==> src/rtl/transient_shaper_v2.sv <==
// Transient shaper: fast/slow envelope followers drive an attack boost
// (fast minus slow) and a sustain boost (slow), added to the sample and clamped.
module transient_shaper_v2 #(
    parameter int IN_W    = 6,
    parameter int OUT_W   = 8,
    parameter int AMT_W   = 2,
    parameter int FRAC    = 4,
    parameter int FAST_SH = 1,
    parameter int SLOW_SH = 4
) (
    input  logic             clk,
    input  logic             rst_n,
    input  logic             ena,
    input  logic             in_valid,
    input  logic [IN_W-1:0]  audio_in,
    input  logic [AMT_W-1:0] attack_amt,
    input  logic [AMT_W-1:0] sustain_amt,
    input  logic             bypass,
    output logic [OUT_W-1:0] audio_out,
    output logic             out_valid,
    output logic             sat
);
    localparam int EW     = IN_W + FRAC;
    localparam int GROW_W = IN_W + AMT_W + 2;
    localparam int SUM_W  = (GROW_W > OUT_W + 1) ? GROW_W : OUT_W + 1;
    localparam logic [SUM_W-1:0] OUT_MAX = SUM_W'((64'd1 << OUT_W) - 64'd1);

    logic            accept;
    logic [EW-1:0]   x;

    assign accept = ena & in_valid;
    assign x      = {audio_in, {FRAC{1'b0}}};

    // One smoothing step toward x; a zero step while still below x is bumped
    // to +1 so the envelope settles exactly on x instead of stalling short.
    function automatic logic [EW-1:0] env_step(input logic [EW-1:0] env,
                                               input logic [EW-1:0] target,
                                               input int sh);
        logic signed [EW:0] diff;
        logic signed [EW:0] step;
        diff = $signed({1'b0, target}) - $signed({1'b0, env});
        step = diff >>> sh;
        if ((target > env) && (step == '0))
            step = (EW+1)'(1);
        return env + step[EW-1:0];
    endfunction

    for (genvar gi = 0; gi < 2; gi++) begin : env_gen
        localparam int SH = (gi == 0) ? FAST_SH : SLOW_SH;
        logic [EW-1:0] env_reg;

        always_ff @(posedge clk or negedge rst_n) begin
            if (!rst_n)
                env_reg <= '0;
            else if (accept)
                env_reg <= env_step(env_reg, x, SH);
        end
    end

    logic             s1_valid;
    logic [IN_W-1:0]  s1_sample;
    logic             s1_bypass;
    logic [AMT_W-1:0] s1_att;
    logic [AMT_W-1:0] s1_sus;

    always_ff @(posedge clk or negedge rst_n) begin
        if (!rst_n) begin
            s1_valid  <= 1'b0;
            s1_sample <= '0;
            s1_bypass <= 1'b0;
            s1_att    <= '0;
            s1_sus    <= '0;
        end else if (ena) begin
            s1_valid <= in_valid;
            if (in_valid) begin
                s1_sample <= audio_in;
                s1_bypass <= bypass;
                s1_att    <= attack_amt;
                s1_sus    <= sustain_amt;
            end
        end
    end

    // Envelope registers double as the stage-1 envelope snapshot: they only
    // move on accept, and stage 2 reads them one ena-edge after that accept.
    logic [IN_W-1:0]  ef;
    logic [IN_W-1:0]  es;
    logic [SUM_W-1:0] attack_boost;
    logic [SUM_W-1:0] sustain_boost;
    logic [SUM_W-1:0] sum;
    logic [SUM_W-1:0] sample_ext;
    logic [OUT_W-1:0] out_next;
    logic             sat_next;

    assign ef = env_gen[0].env_reg[EW-1:FRAC];
    assign es = env_gen[1].env_reg[EW-1:FRAC];

    always_comb begin
        attack_boost = '0;
        if (ef > es)
            attack_boost = SUM_W'(ef - es) * SUM_W'(s1_att);
        sustain_boost = (SUM_W'(es) * SUM_W'(s1_sus)) >> 1;
        sample_ext    = SUM_W'(s1_sample);
        sum           = sample_ext + attack_boost + sustain_boost;
        sat_next      = 1'b0;
        out_next      = sample_ext[OUT_W-1:0];
        if (!s1_bypass) begin
            sat_next = (sum > OUT_MAX);
            out_next = sat_next ? {OUT_W{1'b1}} : sum[OUT_W-1:0];
        end
    end

    always_ff @(posedge clk or negedge rst_n) begin
        if (!rst_n) begin
            audio_out <= '0;
            sat       <= 1'b0;
            out_valid <= 1'b0;
        end else if (ena) begin
            out_valid <= s1_valid;
            if (s1_valid) begin
                audio_out <= out_next;
                sat       <= sat_next;
            end
        end else begin
            out_valid <= 1'b0;
        end
    end

endmodule

==> config.mk <==
export PLATFORM = asap7
export DESIGN_NAME = transient_shaper_v2
export DESIGN_NICKNAME = d
export VERILOG_FILES = /design/src/rtl/transient_shaper_v2.sv
export SDC_FILE = /design/constraint.sdc
export NUM_CORES = 1
export LEC_CHECK = 0
export BUFFER_PORTS_ARGS = -buffer_cell BUFx4_ASAP7_75t_R
export CAP_MARGIN = 20
export CORE_MARGIN = 1.2
export CORE_UTILIZATION = 34
export CORNER = TC
export DETAILED_ROUTE_END_ITERATION = 8
export PLACE_DENSITY = 0.61
export SYNTH_ARGS = -nofsm -noshare
export SYNTH_HDL_FRONTEND = slang
export SYNTH_SLANG_ARGS = --single-unit
==> constraint.sdc <==
# times in ps, capacitances in fF
create_clock -name clk -period 1350 [get_ports clk]
set_input_delay 135 -clock clk [delete_from_list [all_inputs] [get_ports clk]]
set_output_delay 135 -clock clk [all_outputs]
set_load 1 [all_outputs]
==> results.md, run 1 <==
* Synth top cells by count: INVx1, XNOR2x2, DFFASRHQNx1
* Worst path max stage delay at slightly above 100 ps
* CP required at 1392 ps
* Synth Register Bits at 41
* CP Max Fanout at 11
* CP Data Arrival Time at 765 ps
* Unrepaired setup endpoints after global routing: no
* DP HPWL at 936 µm
* Placer Congestion at 0.558
* M3 WL at 613 µm
* Top-area cell type share of the netlist area at around a quarter
* Crit-path cells: INVx1, AND2x2, FAx1, XNOR2x2, NAND2x1, AND4x1, INVx1, MAJx2, MAJx2, XOR2x2, XNOR2x2, NAND2x1, FAx1, MAJx2, XNOR2x2, XNOR2x2, OAI22x1
* Max Fclk at 1380 MHz
* Setup repair bufs after CTS at 0
* DRC Markers at 0
* Slew Limit Fails at 0
* Wl on M2 at 476 µm
* Setup violators final at 0
* Setup TNS at 0 ps
* Skew final at 4.14 ps
* Starting DRT DRC Count at 100
* TritonCTS clock tree: done
* Final Critical Period at 722 ps
* Ys flop type: DFFASRHQNx1
* Synthesized cell area at 63.0 µm²
* Drt via density at 6.71
* Top cells by area, synth: DFFASRHQNx1, XNOR2x2, XOR2x2
* Final #Nets at ~550
* Worst Tran Pin Value at 147 ps
* Kind of critical path: reg -> reg
* TritonCTS Buffers at 5
* Width of the die at 16.0 µm
* ANT cells at 0
* Boundary Pins at 25
* Rows at 49
* Post-synthesis sequential area ratio at 24.7%
* CTS clk-pin slew, worst paths at ~30 ps
* Tot GR Track Use at 5.83%
* Final Hold Fails at 0
* Via Count at 4145
* M4 WL at roughly 90 µm
* Worst-Skew Late Latency at 60 ps
* Count leader, synth: INVx1
* Global-route wire length before repair at 1.96 mm
* Syn-to-layout area delta at 8.42%
* Number of max-cap violations at 0
* Syn_area_per_cell at 0.131 µm²
* Max Root-Sink Buffers at 2
* Final core utilization at 38.1%
* Slew headroom at 53.9%
* Kind of end point of the critical path: flop
* Root Driver: BUFx4
* Post-CTS Hold Buffers at 0
* Share of cells above drive strength 1 at approximately two fifths
* Ys async rst share at between 90% and 100%
* Number of global-route vias before repair at approximately 4k
* Routed WL at roughly 1.2 mm
* Synth Instances at 480
* H-tree lvl count at 2
* Largest net degree at the start of global routing at between 40 and 50
* Final period util at 53.5%
* Pre-antenna DRT Iters at 4
* Slowest stage cell, crit path: FAx1
* Status: finished clean
* Grt ovf at 0
* Die Height at 16.0 µm
* Post-DRT Antenna Nets at 0
* Die area at approximately 260 µm²
* Worst min path class: reg -> reg
* Count of different cell masters after synthesis at slightly above 40
* Gates resized, CTS repair at 0
* Most used cell, CP: XNOR2x2
* CTS Sinks at 41
* Max reg flops at 20
* WHS at 55.3 ps
* Core area at 179 µm²
* Avg WL per Cell at 1.94 µm
* I/O Buffers at 23
* Initial core utilization at between 30% and 40%
* Yosys warns at 1
* Top cell type by total area after synthesis: DFFASRHQNx1
* CP Launch Type: flop
[logic make-up after synthesis]
group,after synthesis,synth area share [%]
compound gates,106,19.2
xor+xnor,73,18.6
fa+ha+maj,46,11.5
buf+inv,91,8.24
flops,41,24.7
other cells,2,0.139
simple gates,121,17.5
[cells in the final DEF (no fill, tap or decap), types with 22 or more instances in the layout]
cell type and count:
INVx1 60, XNOR2x2 44, DFFASRHQNx1 41, TIEHIx1 41
AO21x1 38, MAJx2 29, BUFx4 28, XOR2x2 26
AND2x2 22
[critical path, delay by kind of cell, from the launching register on]
kind / cells / cell delay [ps]
xor gates and xnor gates: 5 / 186
adders and majority gates: 5 / 247
DFF: 1 / 100
buffers and inverters: 2 / 52
AOI/OAI and AO/OA: 1 / 13
and+or+nand+nor: 4 / 103
[through the flow]
| step | instances | setup slack (ps) | instance area, µm² |
|---|---|---|---|
| 2_1_floorplan | 520 | 694 | 64.8 |
| 3_3_place_gp | 610 | 643 | 67.4 |
| 3_5_place_dp | 610 | 627 | 67.4 |
| 4_1_cts | 618 | 625 | 68.3 |
| 5_1_grt | 618 | 600 | 68.3 |
| 6_report | 618 | 628 | 68.3 |
[area by class of cell]
type,instances,area (µm²)
inverter,60,2.62
clock buffer,6,0.714
tap,98,2.86
multi-input combinational,346,42.2
sequential,41,15.5
tie,42,1.84
clock inverter,2,0.204
timing repair buffer,23,2.35
fill,875,111
[worst paths after layout]
check | startpoint | to | slack, ps | cells after the start
worst max-delay path | env_gen[1].env_reg[4] | audio_out[6] | 628 | 17
worst min-delay path | audio_out[6] | audio_out[6] | 55 | 1
worst max register to register | env_gen[1].env_reg[4] | audio_out[6] | 628 | 17
worst min register to register | audio_out[6] | audio_out[6] | 55 | 1
max in group asynchronous | rst_n | env_gen[0].env_reg[4] | 1229 | 1
min in group asynchronous | rst_n | audio_out[4] | 86 | 1
[metal layers]
| layer | vias to the layer above | part of all wire, % | GRT usage, % |
|---|---|---|---|
| M4 | 19 | 7.7 | 1.63 |
| M1 | 1584 | - | - |
| M6 | 0 | 0 | 0 |
| M7 | - | 0 | 0 |
| M5 | 0 | 1.6 | 1.16 |
| M3 | 195 | 51 | 12.3 |
| M2 | 2347 | 40 | 13.0 |
Power of run 1 is not shown: default switching activity piles up to over one toggle a cycle in this logic, so the estimate is an artifact.
==> run 2: changes to the inputs <==
clock period = 700 ps   (was 1350 ps; I/O delays follow)
==> results.md, run 2 (synthesis results as in run 1) <==
* Setup ws final at 41.9 ps (was 628 ps)
* Tot GR Track Use at 6.03% (was 5.83%)
* Routed WL at 1.24 mm (was 1.20 mm)
* Worst R2R Path Depth at 17 (unchanged)
* CP Max Fanout at 4 (was 11)
* CTS Sinks at 41 (unchanged)
* Max Fclk at 1520 MHz (was 1380 MHz)
* Setup violators final at 0 (unchanged)
* Skew final at 3.34 ps (was 4.14 ps)
* TritonCTS Buffers at 5 (unchanged)
* CP required at 741 ps (was 1392 ps)
* Post-CTS Hold Buffers at 0 (unchanged)
* Fill count at 874 (was 875)
* DP HPWL at 936 µm (about the same)
* Reg area at 15.5 µm² (unchanged)
* Syn-to-layout area delta at 9.02% (was 8.42%)
* Width of the die at 16.0 µm (unchanged)
* Global-route wire length before repair at 2.02 mm (was 1.96 mm)
* Commonest non-fill, non-tap cell in the layout: INVx1 (unchanged)
* Critical Path End: audio_out[6] (unchanged)
* Area occupied by multi-input gates at 42.2 µm² (unchanged)
* Worst-Skew Late Latency at 60 ps (about the same)
* Reg-to-reg endpoint: audio_out[6] (unchanged)
* Boundary Pins at 25 (unchanged)
* Most frequent cells in the layout: INVx1, XNOR2x2, DFFASRHQNx1, TIEHIx1, AO21x1 (unchanged)
* Avg WL per Cell at 1.98 µm (was 1.94 µm)
* Fin cells at 624 (was 618)
* Die Height at 16.0 µm (unchanged)
* Grt ovf at 0 (unchanged)
* Worst min path class: in -> async (was reg -> reg)
* Status: finished clean (unchanged)
* Die area at 256 µm² (unchanged)
* Final #Nets at 557 (was 551)
* CP Launch Point: env_gen[1].env_reg[4] (unchanged)
* Slew headroom at 53.5% (was 53.9%)
* CP Data Arrival Time at 699 ps (was 765 ps)
* CP Launch Type: flop (unchanged)
* Worst Tran Pin Value at 149 ps (was 147 ps)
* Final Hold Fails at 0 (unchanged)
* Pre-antenna DRT Iters at 3 (was 4)
* Gates resized, CTS repair at 0 (unchanged)
* Root Driver: BUFx4 (unchanged)
* Number of max-cap violations at 0 (unchanged)
* Post-DRT Antenna Nets at 0 (unchanged)
* Via Count at 4304 (was 4145)
* Core area at 179 µm² (unchanged)
* Unrepaired setup endpoints after global routing: no (unchanged)
* Final Critical Period at 658 ps (was 722 ps)
* Drt via density at 6.90 (was 6.71)
* Max reg flops at 20 (unchanged)
* ANT cells at 0 (unchanged)
* Rows at 49 (unchanged)
* Share of cells above drive strength 1 at 39.7% (was 39.0%)
* I/O Buffers at 23 (unchanged)
* Kind of critical path: reg -> reg (unchanged)
* Starting DRT DRC Count at 133 (was 100)
* Place WS at 41.9 ps (was 627 ps)
* Reg-to-reg startpoint: env_gen[1].env_reg[4] (unchanged)
* Kind of end point of the critical path: flop (unchanged)
* Slew Limit Fails at 0 (unchanged)
* H-tree lvl count at 2 (unchanged)
* TritonCTS clock tree: done (unchanged)
* Placer Congestion at 0.568 (was 0.558)
* Number of global-route vias before repair at 3964 (was 3954)
* Setup repair bufs after CTS at 0 (unchanged)
* Final period util at 94.0% (was 53.5%)
* Setup TNS at 0 ps (unchanged)
* Initial core utilization at 35.1% (unchanged)
* DRC Markers at 0 (unchanged)
* Largest net degree at the start of global routing at 42 (unchanged)
* Placed cell count at 616 (was 610)
* CTS clk-pin slew, worst paths at 28 ps (was 30 ps)
* Max Root-Sink Buffers at 2 (unchanged)
* Reg-to-reg setup timing slack at 42 ps (was 628 ps)
[run 2: cell types whose count changed in the layout (fill, tap and decap cells not counted)]
| cell | before | now |
|---|---|---|
| BUFx10 | 1 | 0 |
| BUFx3 | 0 | 6 |
| INVx5 | 0 | 1 |
| INVx3 | 0 | 1 |
| INVx6 | 1 | 0 |
[run 2: worst min path at each step]
| stage | endpoint | slack [ps] |
|---|---|---|
| after floorplan | audio_out[0] | 49 |
| after global placement | s1_valid | 57 |
| after detailed placement | audio_out[7] | 57 |
| after CTS | audio_out[3] | 24 |
| after global routing | audio_out[3] | 22 |
| final | audio_out[3] | 23 |
[run 2: through the flow]
stage	hold WS [ps]	util, %	instance area, µm²
2_1_floorplan	48.8	-	64.8
3_3_place_gp	56.7	37.9	67.9
3_5_place_dp	57.1	37.9	67.9
4_1_cts	23.9	38.3	68.7
5_1_grt	22.3	38.3	68.7
6_report	23.5	38.3	68.7
[run 2: final cells by class]
type                            count  area share, %
Sequential cell                    41           22.6
Clock buffer                        5          0.743
Timing Repair Buffer               29           4.18
Inverter                           60           3.82
Tap cell                           98           4.16
Tie cell                           42           2.67
Multi-Input combinational cell    346           61.4
Clock inverter                      3          0.382
[run 2: critical path, cell delays in order (launching register included)]
cell and delay (ps):
DFFASRHQNx1 63, INVx1 25, AND2x2 34, FAx1 33, XNOR2x2 51, NAND2x1 12, AND4x1 37, INVx1 11
MAJx2 28, MAJx2 30, XOR2x2 35, XNOR2x2 35, NAND2x1 16, FAx1 99, MAJx2 52, XNOR2x2 30
XNOR2x2 35, OAI22x1 13
[run 2: layer usage]
| layer | wire [µm] | vias to the layer above | global-route usage (%) |
|---|---|---|---|
| M7 | 0 | - | 0 |
| M6 | 0 | 0 | 0 |
| M5 | 19 | 0 | 1.36 |
| M4 | 92 | 15 | 1.27 |
| M3 | 616 | 205 | 12.1 |
| M2 | 511 | 2486 | 14.4 |
| M1 | - | 1598 | - |
Power of run 2 is left out for the same reason.
==> run 3: changes to the inputs <==
==> constraint.sdc (replaced) <==
# times in ps, capacitances in fF
create_clock -name clk -period 700 [get_ports clk]
set_input_delay 35 -clock clk [delete_from_list [all_inputs] [get_ports clk]]
set_output_delay 35 -clock clk [all_outputs]
set_load 1 [all_outputs]
==> results.md, run 3 (synthesis results as in run 1) <==
* Status: finished clean (unchanged)
* Global-route wire length before repair at 2.02 mm (unchanged)
* Final #Nets at 559 (was 557)
* Share of cells above drive strength 1 at 40.0% (was 39.7%)
* Die area at 256 µm² (unchanged)
* Post-CTS Hold Buffers at 2 (was 0)
* CTS Sinks at 41 (unchanged)
* Crit-path cells: INVx1, AND2x2, FAx1, XNOR2x2, NAND2x1, AND4x1, INVx1, MAJx2, MAJx2, XOR2x2, XNOR2x2, NAND2x1, FAx1, MAJx2, XNOR2x2, XNOR2x2, OAI22x1 (unchanged)
* Via Count at 4275 (was 4304)
* Die Height at 16.0 µm (unchanged)
* CP required at 741 ps (about the same)
* Most used cell, CP: XNOR2x2 (unchanged)
* Drt via density at 6.83 (was 6.90)
* Slew Limit Fails at 0 (unchanged)
* Max Fclk at 1520 MHz (about the same)
* Starting DRT DRC Count at 140 (was 133)
* TritonCTS Buffers at 5 (unchanged)
* M4 WL at 93 µm (was 92 µm)
* Pre-antenna DRT Iters at 4 (was 3)
* Slowest stage cell, crit path: FAx1 (unchanged)
* Syn-to-layout area delta at 9.25% (was 9.02%)
* Setup repair bufs after CTS at 0 (unchanged)
* DP HPWL at 936 µm (unchanged)
* Tot GR Track Use at 6.03% (unchanged)
* Width of the die at 16.0 µm (unchanged)
* Avg WL per Cell at 1.98 µm (about the same)
* CP Launch Type: flop (unchanged)
* Boundary Pins at 25 (unchanged)
* Final period util at 94.0% (about the same)
* CP Launch Point: env_gen[1].env_reg[4] (unchanged)
* I/O Buffers at 23 (unchanged)
* Commonest non-fill, non-tap cell in the layout: INVx1 (unchanged)
* M3 WL at 615 µm (was 616 µm)
* Reg-to-reg endpoint: audio_out[6] (unchanged)
* Kind of end point of the critical path: flop (unchanged)
* Wl on M2 at 511 µm (unchanged)
* Kind of critical path: reg -> reg (unchanged)
* Worst Tran Pin Value at 152 ps (was 149 ps)
* Worst-Skew Late Latency at 60 ps (about the same)
* ANT cells at 0 (unchanged)
* CP Data Arrival Time at 699 ps (about the same)
* Max reg flops at 20 (unchanged)
* Max Root-Sink Buffers at 2 (unchanged)
* CP Max Fanout at 4 (unchanged)
* Root Driver: BUFx4 (unchanged)
* Worst min path class: in -> async (unchanged)
* Most frequent cells in the layout: INVx1, XNOR2x2, DFFASRHQNx1, TIEHIx1, AO21x1 (unchanged)
* Skew final at 3.34 ps (about the same)
* CTS clk-pin slew, worst paths at 28 ps (about the same)
* Final Critical Period at 658 ps (about the same)
* Post-DRT Antenna Nets at 0 (unchanged)
* Number of max-cap violations at 0 (unchanged)
* Unrepaired setup endpoints after global routing: no (unchanged)
* Slew headroom at 52.5% (was 53.5%)
* Setup violators final at 0 (unchanged)
* Gates resized, CTS repair at 0 (unchanged)
* Rows at 49 (unchanged)
* Critical Path End: audio_out[6] (unchanged)
* Grt ovf at 0 (unchanged)
* Core area at 179 µm² (unchanged)
* Initial core utilization at 35.1% (unchanged)
* Worst path max stage delay at 98 ps (was 99 ps)
* H-tree lvl count at 2 (unchanged)
* Setup TNS at 0 ps (unchanged)
* Routed WL at 1.24 mm (about the same)
* Number of global-route vias before repair at 3967 (was 3964)
* Largest net degree at the start of global routing at 42 (unchanged)
* Placer Congestion at 0.568 (unchanged)
* Worst R2R Path Depth at 17 (unchanged)
* Reg-to-reg startpoint: env_gen[1].env_reg[4] (unchanged)
* DRC Markers at 0 (unchanged)
* Reg-to-reg setup timing slack at 42 ps (about the same)
* TritonCTS clock tree: done (unchanged)
* Final Hold Fails at 0 (unchanged)
run 3: area by class of cell:
type                       count  area (µm²)
tap                           98        2.86
fill                         876         110
sequential                    41        15.5
multi-input combinational    346        42.2
inverter                      60        2.62
clock inverter                 3       0.262
clock buffer                   5       0.510
tie                           42        1.84
timing repair buffer          31        3.02
run 3: worst min-delay path by stage:
stage            startpoint            to  slack [ps]  cells after the start
3_5_place_dp   audio_out[7]  audio_out[7]          57                      1
5_1_grt               rst_n  audio_out[3]           3                      2
2_1_floorplan         rst_n  audio_out[0]          14                      0
4_1_cts               rst_n  audio_out[3]           4                      2
6_report              rst_n  audio_out[3]           3                      2
3_3_place_gp       s1_valid      s1_valid          57                      1
run 3: metal layers:
| metal | GRT usage, % | up-vias | share of wire (%) |
|---|---|---|---|
| M5 | 1.36 | 0 | 1.5 |
| M2 | 14.4 | 2458 | 41 |
| M3 | 12.1 | 201 | 50 |
| M7 | 0 | - | 0 |
| M1 | - | 1601 | - |
| M4 | 1.25 | 15 | 7.5 |
| M6 | 0 | 0 | 0 |
run 3: metrics by stage:
step / setup WS, ps / util (%) / hold slack, ps / std cells / area [µm²]
after floorplan: 44.5 / - / 13.8 / 520 / 64.8
after global placement: 53.6 / 37.9 / 56.7 / 616 / 67.9
after detailed placement: 41.9 / 37.9 / 57.1 / 616 / 67.9
after CTS: 40.7 / 38.4 / 4.48 / 626 / 68.8
after global routing: 20.3 / 38.4 / 3.17 / 626 / 68.8
final: 41.9 / 38.4 / 2.91 / 626 / 68.8
run 3: critical path, delay by kind of cell (launching register included):
kind / cells / cell delay, ps
adders and majority gates: 5 / 241
xor gates and xnor gates: 5 / 185
and+or+nand+nor: 4 / 99
DFF: 1 / 63
buffers and inverters: 2 / 36
AOI/OAI and AO/OA: 1 / 13
Power of run 3 is left out for the same reason.
